File: config.mk
export PLATFORM = ihp-sg13g2
export DESIGN_NAME = traffic_phase_controller
export DESIGN_NICKNAME = d
export VERILOG_FILES = /design/src/rtl/traffic_phase_controller_pkg.sv /design/src/rtl/traffic_phase_controller_tick_gen.sv /design/src/rtl/traffic_phase_controller.sv
export SDC_FILE = /design/constraint.sdc
export NUM_CORES = 1
export LEC_CHECK = 0
export ABC_AREA = 1
export BUFFER_PORTS_ARGS = -buffer_cell sg13g2_buf_2
export CAP_MARGIN = 20
export CORE_UTILIZATION = 40
export CTS_BUF_LIST = sg13g2_buf_8 sg13g2_buf_16
export CTS_CLUSTER_SIZE = 8
export DETAILED_ROUTE_END_ITERATION = 12
export PLACE_DENSITY = 0.63
export SETUP_SLACK_MARGIN = 0.3
export SLEW_MARGIN = 20
export SYNTH_ARGS = -nofsm -noshare
export SYNTH_HDL_FRONTEND = slang
export SYNTH_HIERARCHICAL = 1
export SYNTH_SLANG_ARGS = --single-unit
File: constraint.sdc
create_clock -name clk -period 3.1 [get_ports clk]
set_input_delay 0.775 -clock clk [delete_from_list [all_inputs] [get_ports clk]]
set_output_delay 0.775 -clock clk [all_outputs]
set_load 0.05 [all_outputs]
File: src/rtl/traffic_phase_controller_pkg.sv
`default_nettype none
// ============================================================================
// Module   : tlc_pkg
// Brief    : Shared types, default timing constants and phase-scan helper for
//            the traffic phase controller.
// Revision : 1.0 - initial release
// ============================================================================
package tlc_pkg;

    typedef enum logic [1:0] {
        ALL_RED = 2'd0,
        GREEN   = 2'd1,
        YELLOW  = 2'd2,
        FLASH   = 2'd3
    } state_t;

    localparam int unsigned C_DEF_TICK_DIV     = 10;
    localparam int unsigned C_DEF_GREEN_TICKS  = 6;
    localparam int unsigned C_DEF_YELLOW_TICKS = 2;
    localparam int unsigned C_DEF_ALLRED_TICKS = 1;
    localparam int unsigned C_MAX_PHASES       = 8;

    // Cyclic scan for the first latched phase after 'current'; phase 0 if none.
    function automatic logic [2:0] next_phase(
        input logic [7:0]  latches,
        input logic [2:0]  current,
        input int unsigned num_phases
    );
        logic [2:0]  result;
        logic        found;
        int unsigned q;
        result = 3'd0;
        found  = 1'b0;
        for (int unsigned k = 1; k < C_MAX_PHASES; k++) begin
            q = (32'(current) + k) % num_phases;
            if (!found && (k < num_phases) && latches[q[2:0]]) begin
                result = q[2:0];
                found  = 1'b1;
            end
        end
        return result;
    endfunction

endpackage
`default_nettype wire

File: src/rtl/traffic_phase_controller_tick_gen.sv
`default_nettype none
// ============================================================================
// Module   : tick_gen
// Brief    : Prescaler producing a one-cycle tick every DIV clock cycles.
// Revision : 1.0 - initial release
// ============================================================================
module tick_gen #(
    parameter int unsigned DIV = 10
) (
    input  logic clk,
    input  logic rst,
    output logic tick
);

    generate
        if (DIV == 1) begin : g_div_one
            logic r_tick;
            always_ff @(posedge clk) begin
                if (rst) r_tick <= 1'b0;
                else     r_tick <= 1'b1;
            end
            assign tick = r_tick;
        end else begin : g_div_n
            localparam int unsigned C_CNT_W = $clog2(DIV);
            localparam logic [C_CNT_W-1:0] C_LAST = C_CNT_W'(DIV - 1);
            logic [C_CNT_W-1:0] r_count;
            always_ff @(posedge clk) begin
                if (rst || (r_count == C_LAST)) r_count <= '0;
                else                            r_count <= r_count + C_CNT_W'(1);
            end
            assign tick = (r_count == C_LAST);
        end
    endgenerate

endmodule
`default_nettype wire

File: src/rtl/traffic_phase_controller.sv
`default_nettype none
// ============================================================================
// Module   : traffic_phase_controller
// Brief    : Demand-actuated N-phase signal sequencer (GREEN/YELLOW/ALL_RED).
//            Define TLC_FLASH_EN to add the flash_req input and FLASH state.
// Revision : 1.0 - initial release
// ============================================================================
module traffic_phase_controller
    import tlc_pkg::*;
#(
    parameter int unsigned NUM_PHASES   = 4,
    parameter int unsigned TICK_DIV     = C_DEF_TICK_DIV,
    parameter int unsigned GREEN_TICKS  = C_DEF_GREEN_TICKS,
    parameter int unsigned YELLOW_TICKS = C_DEF_YELLOW_TICKS,
    parameter int unsigned ALLRED_TICKS = C_DEF_ALLRED_TICKS,
    parameter int unsigned TIMER_W      = 6
) (
    input  logic                          clk,
    input  logic                          rst,
`ifdef TLC_FLASH_EN
    input  logic                          flash_req,
`endif
    input  logic [NUM_PHASES-1:0]         demand,
    output logic [NUM_PHASES-1:0]         red,
    output logic [NUM_PHASES-1:0]         yellow,
    output logic [NUM_PHASES-1:0]         green,
    output logic [$clog2(NUM_PHASES)-1:0] phase,
    output logic [TIMER_W-1:0]            timer,
    output logic                          tick
);

    localparam int unsigned C_PHASE_W = $clog2(NUM_PHASES);
    localparam logic [TIMER_W-1:0] C_GREEN_LD  = TIMER_W'(GREEN_TICKS - 1);
    localparam logic [TIMER_W-1:0] C_YELLOW_LD = TIMER_W'(YELLOW_TICKS - 1);
    localparam logic [TIMER_W-1:0] C_ALLRED_LD = TIMER_W'(ALLRED_TICKS - 1);

    state_t                  r_state, w_state;
    logic [TIMER_W-1:0]      r_timer, w_timer;
    logic [C_PHASE_W-1:0]    r_phase, w_phase, w_target;
    logic [NUM_PHASES-1:0]   r_latch, w_latch;
    logic                    r_force_main, w_force_main;
    logic                    w_enter_green;
    logic                    w_unused_demand0;
`ifdef TLC_FLASH_EN
    logic                    r_flash_yel, w_flash_yel;
`endif

    assign w_unused_demand0 = demand[0];

    tick_gen #(.DIV(TICK_DIV)) u_tick_gen (
        .clk  (clk),
        .rst  (rst),
        .tick (tick)
    );

    always_ff @(posedge clk) begin
        if (rst) begin
            r_state      <= ALL_RED;
            r_timer      <= C_ALLRED_LD;
            r_phase      <= '0;
            r_latch      <= '0;
            r_force_main <= 1'b1;
`ifdef TLC_FLASH_EN
            r_flash_yel  <= 1'b0;
`endif
        end else begin
            r_state      <= w_state;
            r_timer      <= w_timer;
            r_phase      <= w_phase;
            r_latch      <= w_latch;
            r_force_main <= w_force_main;
`ifdef TLC_FLASH_EN
            r_flash_yel  <= w_flash_yel;
`endif
        end
    end

    // r_force_main steers the first green after reset or flash exit to phase 0.
    always_comb begin
        w_state       = r_state;
        w_timer       = r_timer;
        w_phase       = r_phase;
        w_force_main  = r_force_main;
        w_enter_green = 1'b0;
`ifdef TLC_FLASH_EN
        w_flash_yel   = r_flash_yel;
`endif
        w_target = r_force_main ? '0 :
                   C_PHASE_W'(next_phase(8'(r_latch), 3'(r_phase), NUM_PHASES));
        if (tick) begin
`ifdef TLC_FLASH_EN
            if (flash_req && (r_state != FLASH)) begin
                w_state     = FLASH;
                w_timer     = '0;
                w_phase     = '0;
                w_flash_yel = 1'b1;
            end else
`endif
            case (r_state)
                ALL_RED: begin
                    if (r_timer == '0) begin
                        w_state       = GREEN;
                        w_phase       = w_target;
                        w_timer       = C_GREEN_LD;
                        w_force_main  = 1'b0;
                        w_enter_green = 1'b1;
                    end else begin
                        w_timer = r_timer - TIMER_W'(1);
                    end
                end
                GREEN: begin
                    if (r_timer != '0) begin
                        w_timer = r_timer - TIMER_W'(1);
                    end else if ((r_phase != '0) || (|r_latch)) begin
                        w_state = YELLOW;
                        w_timer = C_YELLOW_LD;
                    end
                end
                YELLOW: begin
                    if (r_timer == '0) begin
                        w_state = ALL_RED;
                        w_timer = C_ALLRED_LD;
                    end else begin
                        w_timer = r_timer - TIMER_W'(1);
                    end
                end
`ifdef TLC_FLASH_EN
                FLASH: begin
                    if (flash_req) begin
                        w_flash_yel = ~r_flash_yel;
                    end else begin
                        w_state      = ALL_RED;
                        w_timer      = C_ALLRED_LD;
                        w_phase      = '0;
                        w_force_main = 1'b1;
                    end
                end
`endif
                default: begin
                    w_state = ALL_RED;
                    w_timer = C_ALLRED_LD;
                end
            endcase
        end

        // Demand for the phase being served is dropped from entry until green ends.
        w_latch = '0;
        for (int i = 1; i < NUM_PHASES; i++) begin
            if (w_enter_green && (w_phase == C_PHASE_W'(i)))
                w_latch[i] = 1'b0;
            else if ((r_state == GREEN) && (r_phase == C_PHASE_W'(i)))
                w_latch[i] = r_latch[i];
            else
                w_latch[i] = r_latch[i] | demand[i];
        end
    end

    always_comb begin
        red    = '1;
        yellow = '0;
        green  = '0;
        for (int i = 0; i < NUM_PHASES; i++) begin
            if (r_phase == C_PHASE_W'(i)) begin
                if (r_state == GREEN) begin
                    red[i]   = 1'b0;
                    green[i] = 1'b1;
                end else if (r_state == YELLOW) begin
                    red[i]    = 1'b0;
                    yellow[i] = 1'b1;
                end
            end
        end
`ifdef TLC_FLASH_EN
        if (r_state == FLASH) begin
            red    = '0;
            green  = '0;
            yellow = {NUM_PHASES{r_flash_yel}};
        end
`endif
    end

    assign phase = r_phase;
    assign timer = r_timer;

endmodule
`default_nettype wire

## Word level (Yosys, flattened, before mapping)

Cells that the tools add are included.

| storage, ports and cells | value |
|---|---|
| bits in read-only memories | 0 |
| output and inout port bits | 21 |
| memory bits (writable) | 0 |
| bits in registers | 19 |
| memories kept | 0 |
| word-level logic and storage cells | 103 |
| bits in latches | 0 |
| input bits | 6 |

| operators by class | value |
|---|---|
| bitwise gates (word level) | 3 |
| add/sub/neg operators | 5 |
| mux-type cells | 45 |
| divide/modulo/power cells | 0 |
| magnitude comparators | 3 |
| multiply operators | 0 |
| reduce and logical (&&, ||, !) cells | 24 |
| shift-type cells | 0 |
| equality and inequality tests | 14 |

Operators by type and width:

| cell | count |
|---|---|
| 1-bit two-way mux | 25 |
| 6-bit two-way mux | 4 |
| 2-bit two-way mux | 11 |
| 6-bit one-hot mux with 3 select lines | 1 |
| 2-bit by 4-bit < comparator with 1-bit output (second input constant) | 3 |
| 2-bit equality test (second input constant) | 5 |
| 1-bit logical AND | 8 |
| 2-bit != test (second input constant) | 4 |
| 1-bit binary-select mux with 2-bit select | 3 |
| 2-bit by 1-bit equality test with 1-bit output (second input constant) | 3 |
| 6-bit logical NOT | 1 |
| 2-bit one-hot mux with 3 select lines | 1 |
| 6-bit nonzero test | 1 |
| 2-bit OR reduction | 3 |
| 6-bit by 1-bit subtractor with 6-bit output (second input constant) | 1 |
| 5-bit AND reduction | 1 |
| 2-bit adder (second input constant) | 2 |
| 4-bit by 1-bit adder with 4-bit output (second input constant) | 1 |
| 4-bit equality test (second input constant) | 1 |
| 2-bit logical NOT | 2 |
| 4-bit OR reduction | 1 |
| 3-bit != test (second input constant) | 1 |
| 1-bit OR | 3 |
| 3-bit AND reduction | 1 |
| other kinds (5) | 7 |

## Depth between registers and ports, before layout

Gate-level depths: netlist of run 1.

| depth | value |
|---|---|
| depth after elaboration | 17 |
| depth in mapped cells | 13 |
| mapped depth without buffers | 12 |

## Cells and area by module

The synthesis of run 1 kept the hierarchy.

By module, submodules not included:

| module | times used | sequential area each (sq um) | area an instance (sq um) | cells an instance |
|---|---|---|---|---|
| traffic_phase_controller | 1 | 685.8 | 1765.4 | 150 |
| tick_gen | 1 | 196.0 | 373.8 | 26 |

## Worst setup path after synthesis of run 1

Ideal clock, no wire load.

| timing | value |
|---|---|
| kind | register -> output |
| start point | reg r_phase[0], in the netlist phase[0] |
| end point | out red[1] |
| setup slack | 0.956 ns |
| path buffers | 1 |
| cell stages (with the launch flop) | 7 |
| data required time | 2.325 ns |
| data arrival time | 1.369 ns |
| cells stage by stage | dfrbpq_1 buf_4 inv_1 nor2_1 inv_1 nor2_1 nor2_1 |

| on the way | value |
|---|---|
| cells in the longest elaborated chain, start to end | 2 |

RTL lines:

| what | line | text |
|---|---|---|
| start, declared | traffic_phase_controller.sv:39 | `logic [C_PHASE_W-1:0] r_phase, w_phase, w_target;` |
| start signal, assigned | traffic_phase_controller.sv:69 | `r_phase <= w_phase;` |
| 2-bit by 1-bit equality test with 1-bit output | traffic_phase_controller.sv:163 | `if (r_phase == C_PHASE_W'(i)) begin` |
| 1-bit two-way mux | traffic_phase_controller.sv:163 |  |
| end, declared | traffic_phase_controller.sv:24 | `output logic [NUM_PHASES-1:0] red,` |

No other way between the ends.

## Worst setup path after layout of run 1

Same ends and word-level chain as after synthesis.

==> metrics.yaml, run 1 <==
setup_path:
  worstRegToRegCells: 9
  arrival_ns: 1.06
  cp.required_ns: 2.32
  path_class: "flop to output port"
  r2r-start: "phase[0]"
  critPathCaptureType: "output port"
  worstSetupStartpoint: "phase[0]"
  cp_max_fo: 7
  start_kind: "flop"
sta:
  drv_fanout: 0
  rsz0062_at_grt: "no"
  period_share: 0.5915
  worst_pin_slew_ns: 0.2096
  setup_viol: 0
  post-route-min-period_ns: 1.834
  final-hold-violation-count: 0
  fin_tns_setup_ns: 0
  fin_worst_skew_ns: 0.001960
  max_slew_margin: 0.9164
  slew_viol_final: 0
  timing.fmax_mhz: 545.4
logic_synthesis:
  seq_area_frac_synth: 0.4122
  synthMuxAreaShare: 0
  avgSynthCellArea_um2: 12.15
  synth.distinct_cells: 21
  ys_seq_elements: 18
  synthCells: 176
  syn-cell-area_um2: 2139
  ys_warn_count: 4
  synth-compound-area-share: 0.09668
  synthXorXnorAreaFrac: 0.006786
  synthSimpleGateAreaFrac: 0.3885
  synth_comb_area_leader: "simple AND/OR/NAND/NOR gates"
clock_tree:
  cts_tree: "done"
  cts_sinks: 18
  postCtsSetupBuffers: 0
  post_cts_resized: 0
  cts_root_buffer: "buf_8"
  clock_path_buffers: 2
  cts-buffers-inserted: 5
  clk_latency_ns: 0.14
  cts.clk_slew.worst_paths_ns: 0.03
  htree_levels: 2
  cts_hold_buf: 0
route:
  drtIter0Drc: 70
  wl_metal2_mm: 2.136
  viasPerCell: 5.049
  drcViolationCount: 0
  vias: 1136
  wl_metal3_mm: 1.798
  wl_per_cell_um: 17.95
  first_pass_iters: 4
  wl_metal4_um: 104
  antenna_left: 0
  wirelength_mm: 4.039
floorplanning:
  rows: 18
  ioPinCount: 27
  n_tap_cell: 0
  die_h_um: 108.1
  die_w_um: 108.1
  core_um2: 4932
  die_area_um2: 11690
  start_util: 0.4338
global_route:
  grt_pass1_vias: 1174
  track_usage: 0.05105
  grt_overflow_total: 0
  grt_pass1_wl_mm: 6.768
  grt_max_degree: 9
  antenna_found_initial: 0
power_and_ir_drop:
  leakage_nw: 151.9
  power-per-cell-area_nw_per_um2: 204.1
  vdd_drop_max_uv: 2737
placed_design:
  placed_area_um2: 2482
  place.port_buffers: 25
  place.gp.congestion: 0.5389
  dp_hpwl_mm: 3.342
  dpl.cell_count: 218
worst_hold_path:
  worstHoldPathType: "flop to flop"
  min_from: "timer[5]"
  hold_depth: 2
cells_and_area:
  area_growth_pct: 22.05
  layout.nets: 231
  drive_above_1_share: 0.1911
  instances_no_fill: 225
  n_antenna_cell: 0
  post-route-util: 0.5294
  design_area_um2: 2611
run_status:
  status: "finished clean"
run:
  drv_cap: 0
-- final timing paths --
kind                            slack [ns]        to
worst max-delay path                  1.27    red[1]
worst min-delay path                  0.32  timer[5]
worst max register to register        1.76  timer[2]
worst min register to register        0.32  timer[5]
-- layer usage --
layer	vias up	part of all wire	global-route usage
Metal5	-	0	0
Metal2	477	0.53	0.1284
Metal1	641	-	-
Metal3	18	0.45	0.08174
Metal4	0	0.026	0
-- cell usage after synthesis, drive strengths merged --
cell    number  area (um^2)
a21oi       12        114.3
a22oi        1        10.85
and2         2        18.14
buf          2        21.77
dfrbpq      18        881.8
inv         29        168.7
nand2       37        283.0
nand3       11        99.79
nor2        35        261.3
nor2b        8        72.58
nor3         9        96.16
o21ai        9        81.65
tiehi        2        14.52
xnor2        1        14.52
-- flip-flops by register name, indices dropped and copies added (netlist names) --
| register | count |
|---|---|
| phase | 2 |
| r_force_main | 1 |
| r_latch | 3 |
| r_state | 2 |
| u_tick_gen/g_div_n.r_count | 4 |
| timer | 6 |
-- per-stage QoR --
step	hold slack, ns	power, mW	setup WS (ns)
3_3_place_gp	0.3088	0.3494	1.449
3_5_place_dp	0.3122	0.3504	1.434
2_1_floorplan	0.2944	0.3433	0.9565
5_1_grt	0.3465	0.5496	1.114
6_report	0.3187	0.5330	1.266
4_1_cts	0.3213	0.5360	1.271
-- cell usage in the layout, fill, tap and decap left out, drive strengths merged --
master and n:
inv 31, xnor2 1, nand3 11, tiehi 18, a22oi 1, o21ai 9
nor2 35, dfrbpq 18, nand2 37, nor3 9, buf 33, nor2b 8
a21oi 12, and2 2
-- cell families (layout without fill, tap and decap cells) --
group           after synthesis  count (layout)
simple gates                102             102
compound gates               22              22
buf+inv                      31              64
xor+xnor                      1               1
flops                        18              18
other cells                   2              18
-- area by class of cell --
| cell class | instances | area, um^2 |
|---|---|---|
| clock inverter | 2 | 10.89 |
| fill | 312 | 2321 |
| tie | 18 | 130.6 |
| multi-input combinational | 125 | 1052 |
| inverter | 29 | 168.7 |
| sequential | 18 | 881.8 |
| clock buffer | 5 | 117.9 |
| timing repair buffer | 28 | 248.6 |
-- power by group --
group	switching (mW)	internal [mW]
logic	0.0161	0.00915
clock network	0.0641	0.121
registers	0.00383	0.319
-- worst max-delay path, cell delays in order, from the launching register on --
cell and delay [ns]:
dfrbpq_1 0.20, buf_1 0.15, inv_1 0.07, nor2_1 0.12, inv_1 0.08, nor2_1 0.09
nor2_1 0.05, buf_2 0.14
No activity file was read; power rests on OpenSTA's default activity.
==> inputs of run 2 (changes only) <==
clock period = 1.74 ns   (was 3.1 ns; I/O delays follow)
==> metrics.yaml, run 2 (synthesized netlist as in run 1, its figures left out) <==
placed_design:
  dp_hpwl_mm: 3.314  # -0.83%
  place.gp.congestion: 0.5569  # +3.3%
  place.port_buffers: 25  # unchanged
  dpl.cell_count: 218  # unchanged
route:
  drcViolationCount: 0  # unchanged
  wirelength_mm: 4.073  # +0.84%
  viasPerCell: 5.084  # +0.70%
  antenna_left: 0  # unchanged
  vias: 1149  # +1.1%
  wl_per_cell_um: 18.02  # +0.40%
  drtIter0Drc: 48  # -31%
  first_pass_iters: 6  # +2
setup_path:
  start_kind: "flop"
  arrival_ns: 0.94  # -0.12 ns
  path_cells: "buf_1, nor2_1, and2_1, nor2_2, buf_2"
  cp_max_fo: 6  # -1
  cp.required_ns: 1.30  # -1.02 ns
  critPathCaptureType: "output port"
  slowest_delay_ns: 0.20  # about the same
  path_class: "flop to output port"
  cp_slowest_cell: "dfrbpq_2"
clock_tree:
  cts_tree: "done"
  clk_latency_ns: 0.14  # about the same
  cts_sinks: 18  # unchanged
  cts.clk_slew.worst_paths_ns: 0.02  # about the same
  cts_root_buffer: "buf_8"
  cts-buffers-inserted: 5  # unchanged
  clock_path_buffers: 2  # unchanged
  htree_levels: 2  # unchanged
  postCtsSetupBuffers: 0  # unchanged
sta:
  fin_worst_skew_ns: 0.002091  # +0.0001309 ns
  slew_viol_final: 0  # unchanged
  period_share: 0.7899
  drv_fanout: 0  # unchanged
  post-route-min-period_ns: 1.374
  rsz0062_at_grt: "yes"
  timing.fmax_mhz: 727.6
  fin_tns_setup_ns: 0  # unchanged
  setup_viol: 0  # unchanged
  max_slew_margin: 0.9191  # +0.002670
  final-hold-violation-count: 0  # unchanged
  worst_pin_slew_ns: 0.2029  # -0.006696 ns
floorplanning:
  core_um2: 4932  # unchanged
  n_tap_cell: 0  # unchanged
  die_h_um: 108.1  # unchanged
  ioPinCount: 27  # unchanged
  die_area_um2: 11690  # unchanged
  rows: 18  # unchanged
  die_w_um: 108.1  # unchanged
  start_util: 0.4338  # unchanged
cells_and_area:
  area_growth_pct: 24.60
  largest_register_ffs: 6  # unchanged
  fill_cells: 304  # -2.6%
  multi_input_area_um2: 1096  # +4.1%
  layout_commonest_cell: "nand2_1"
  regArea_um2: 883.6  # +0.21%
  layout.nets: 231  # unchanged
  drive_above_1_share: 0.2566  # +0.06553
  n_antenna_cell: 0  # unchanged
  instances_no_fill: 226  # +0.44%
  layout_common_cells: "32 x nand2_1, 26 x inv_1, 25 x buf_2, 22 x nor2_1, 18 x tiehi"
global_route:
  grt_pass1_wl_mm: 6.681  # -1.3%
  grt_pass1_vias: 1165  # -0.77%
  grt_max_degree: 9  # unchanged
  track_usage: 0.05027  # -0.0007761
  antenna_found_initial: 0  # unchanged
  grt_overflow_total: 0  # unchanged
power_and_ir_drop:
  power-per-cell-area_nw_per_um2: 357.7  # +75%
  total_power_mw: 0.9533  # +79%
  leakage_nw: 151.1  # -0.56%
  vdd_drop_max_uv: 3866  # +41%
run_status:
  status: "finished clean"
run:
  drv_cap: 0  # unchanged
worst_hold_path:
  worstHoldPathType: "flop to flop"
[run 2: critical path, delay by kind of cell (launching register included)]
family	cells	cell delay, ns
buffers and inverters	2	0.25
DFF	1	0.20
and+or+nand+nor	3	0.34
[run 2: report_power, final]
part           switching, mW  internal, mW  total (mW)
sequential           0.00688         0.569       0.576
combinational         0.0278        0.0163      0.0441
clock                  0.117         0.217       0.334
[run 2: per-stage QoR]
stage	setup slack (ns)	hold WS [ns]	utilization	area, um^2
after floorplan	0.3025	0.2944	-	2293
after global placement	0.4731	0.3107	0.5110	2520
after detailed placement	0.4641	0.3227	0.5110	2520
after CTS	0.3439	0.3318	0.5383	2654
after global routing	0.2924	0.3448	0.5405	2665
final	0.3655	0.3277	0.5405	2665
[run 2: final cells by class]
class / instances / share of cell area
multi-input cells: 125 / 0.4112
flip-flops and latches: 18 / 0.3315
repair buffers: 28 / 0.09326
inverters: 29 / 0.06467
tie cells: 18 / 0.04901
clock buffers: 5 / 0.04425
clock inverters: 3 / 0.006127
[run 2: final timing paths]
kind	from	to	slack, ns	depth (start not counted)
min	u_tick_gen/g_div_n.r_count[0]	u_tick_gen/g_div_n.r_count[0]	0.33	1
min reg2reg	u_tick_gen/g_div_n.r_count[0]	u_tick_gen/g_div_n.r_count[0]	0.33	1
max	phase[0]	red[2]	0.37	5
max reg2reg	timer[0]	r_latch[1]	0.46	8
[run 2: repair_timing]
item / in CTS / in global routing
setup endpoints to repair: 0 / 12
gates resized for setup: 0 / 4
hold endpoints to repair: 0 / 0
hold buffers: 0 / 0
[run 2: routing by layer]
metal   share of wire  wire length [um]  global-route usage
Metal2           0.54              2207              0.1280
Metal3           0.44              1789             0.07934
Metal4          0.019                76                   0
Metal5              0                 0                   0
==> inputs of run 3 (changes only) <==
PLACE_DENSITY = 0.66   (was 0.63)
clock period = 1.2 ns   (was 1.74 ns; I/O delays follow)
==> metrics.yaml, run 3 (synthesized netlist as in run 1, its figures left out) <==
setup_path:
  r2r-start: "timer[0]"
  slowest_delay_ns: 0.22  # +0.02 ns
  start_kind: "flop"
  r2r_setup_slack_ns: 0.03  # -0.43 ns
  cp.required_ns: 1.22  # -0.08 ns
  worstRegToRegCells: 8  # unchanged
  critPathCaptureType: "flop"
  cp_slowest_cell: "nor3_2"
  path_cells: "nor3_2, nand3_1, nor3_2, inv_2, nor2_2, nand2_2, nor2b_1, nor2b_1"
  path_class: "flop to flop"
  worstReg2RegEnd: "r_latch[1]"
  arrival_ns: 1.18  # +0.24 ns
  cp_max_fo: 5  # -1
cells_and_area:
  instances_no_fill: 277  # +23%
  post-route-util: 0.7108  # +0.1703
  layout.nets: 282  # +22%
  n_antenna_cell: 0  # unchanged
  largest_register_ffs: 6  # unchanged
  area_growth_pct: 63.87
  layout_commonest_cell: "buf_1"
  layout_common_cells: "45 x buf_1, 27 x nand2_1, 25 x buf_8, 24 x nor2_2, 18 x tiehi"
  drive_above_1_share: 0.4079  # +0.1513
global_route:
  grt_pass1_vias: 1320  # +13%
  track_usage: 0.06545  # +0.01518
  grt_pass1_wl_mm: 8.546  # +28%
  grt_max_degree: 9  # unchanged
  grt_overflow_total: 0  # unchanged
  antenna_found_initial: 0  # unchanged
clock_tree:
  cts_hold_buf: 0  # unchanged
  cts.clk_slew.worst_paths_ns: 0.03  # about the same
  clk_latency_ns: 0.14  # about the same
  clock_path_buffers: 2  # unchanged
  cts-buffers-inserted: 5  # unchanged
  cts_sinks: 18  # unchanged
  cts_root_buffer: "buf_8"
  htree_levels: 2  # unchanged
  cts_tree: "done"
power_and_ir_drop:
  pwr-share-seq: 0.590  # -0.014
  combPwrFrac: 0.064  # +0.018
  p_sw_mw: 0.2384  # +57%
  power.share.clock: 0.346  # -0.004
  leakage_nw: 118.4  # -22%
  total_power_mw: 1.415  # +48%
  p_sw_frac: 0.1684  # +0.009452
  p_int_mw: 1.177  # +47%
  power-per-cell-area_nw_per_um2: 403.7  # +13%
  vdd_drop_max_uv: 12450  # +220%
sta:
  max_slew_margin: 0.9196  # about the same
  rsz0062_at_grt: "yes"
  worst_pin_slew_ns: 0.2017  # -0.001189 ns
  setup_viol: 0  # unchanged
  final-hold-violation-count: 0  # unchanged
  period_share: 0.9725
  fin_tns_setup_ns: 0  # unchanged
  post-route-min-period_ns: 1.167
  fin_ws_ns: 0.03304  # -0.3325 ns
  drv_fanout: 0  # unchanged
  fin_worst_skew_ns: 0.002287  # +0.0001963 ns
  timing.fmax_mhz: 856.9
  slew_viol_final: 0  # unchanged
route:
  drtIter0Drc: 103  # +110%
  wl_metal2_mm: 3.131  # +42%
  wl_metal3_mm: 2.069  # +16%
  viasPerCell: 4.975  # -2.2%
  antenna_left: 0  # unchanged
  wl_per_cell_um: 19.32  # +7.2%
  first_pass_iters: 4  # -2
  drcViolationCount: 0  # unchanged
  wirelength_mm: 5.351  # +31%
  wl_metal4_um: 150  # +97%
  vias: 1378  # +20%
run:
  drv_cap: 0  # unchanged
floorplanning:
  n_tap_cell: 0  # unchanged
  die_area_um2: 11690  # unchanged
  die_h_um: 108.1  # unchanged
  start_util: 0.4338  # unchanged
  rows: 18  # unchanged
  core_um2: 4932  # unchanged
  ioPinCount: 27  # unchanged
  die_w_um: 108.1  # unchanged
worst_hold_path:
  hold_depth: 2  # +1
  hold_path_end: "timer[5]"
  min_from: "timer[5]"
  worstHoldPathType: "flop to flop"
placed_design:
  pre_cts_ws_ns: 0.02384  # -0.4402 ns
  dp_hpwl_mm: 3.508  # +5.8%
  place.port_buffers: 25  # unchanged
  place.gp.congestion: 0.5492  # -1.4%
  dpl.cell_count: 225  # +3.2%
run_status:
  status: "finished clean"
-- run 3: through the flow --
stage / hold WS, ns / instance area, um^2
4_1_cts: 0.3340 / 3284
6_report: 0.3327 / 3505
3_5_place_dp: 0.2907 / 2615
2_1_floorplan: 0.2670 / 2346
3_3_place_gp: 0.2795 / 2615
5_1_grt: 0.3583 / 3505
-- run 3: worst max path at each step --
stage	start	endpoint	slack (ns)	cells past startpoint
floorplan	phase[0]	red[3]	0.004	4
global placement	timer[1]	r_latch[1]	0.05	8
detailed placement	timer[1]	r_latch[1]	0.02	8
CTS	u_tick_gen/g_div_n.r_count[1]	r_latch[1]	0.07	10
global route	phase[0]	r_latch[1]	-0.06	9
finish	timer[0]	r_latch[1]	0.03	8
-- run 3: power groups by stage --
stage                     combinational (mW)  clock (mW)  sequential [mW]
final                                 0.0912       0.489            0.834
after global routing                   0.101       0.533            0.835
after CTS                             0.0794       0.498            0.834
after detailed placement              0.0652           0            0.843
after global placement                0.0631           0            0.843
after floorplan                       0.0484           0            0.842
-- run 3: repair_timing --
item	4_1_cts	5_1_grt
setup endpoints to repair	28	35
pin swaps	18	13
setup buffers	29	15
gates resized for setup	60	21
-- run 3: final cells by class --
cell class | instances | area (um^2)
fill | 240 | 1426
sequential | 18 | 898.1
multi-input combinational | 125 | 1221
inverter | 29 | 196.0
timing repair buffer | 79 | 925.3
tie | 18 | 130.6
clock buffer | 5 | 117.9
clock inverter | 3 | 16.33
-- run 3: metal layers --
metal,track usage,up-vias,part of all wire
Metal1,-,742,-
Metal2,0.1864,604,0.59
Metal3,0.08862,32,0.39
Metal4,0,0,0.028
Metal5,0,-,0
-- run 3: worst max-delay path, delay by kind of cell, from the launching register on --
| family | cells | cell delay, ns |
|---|---|---|
| buf+inv | 1 | 0.07 |
| simple gates | 7 | 0.79 |
| flops | 1 | 0.19 |
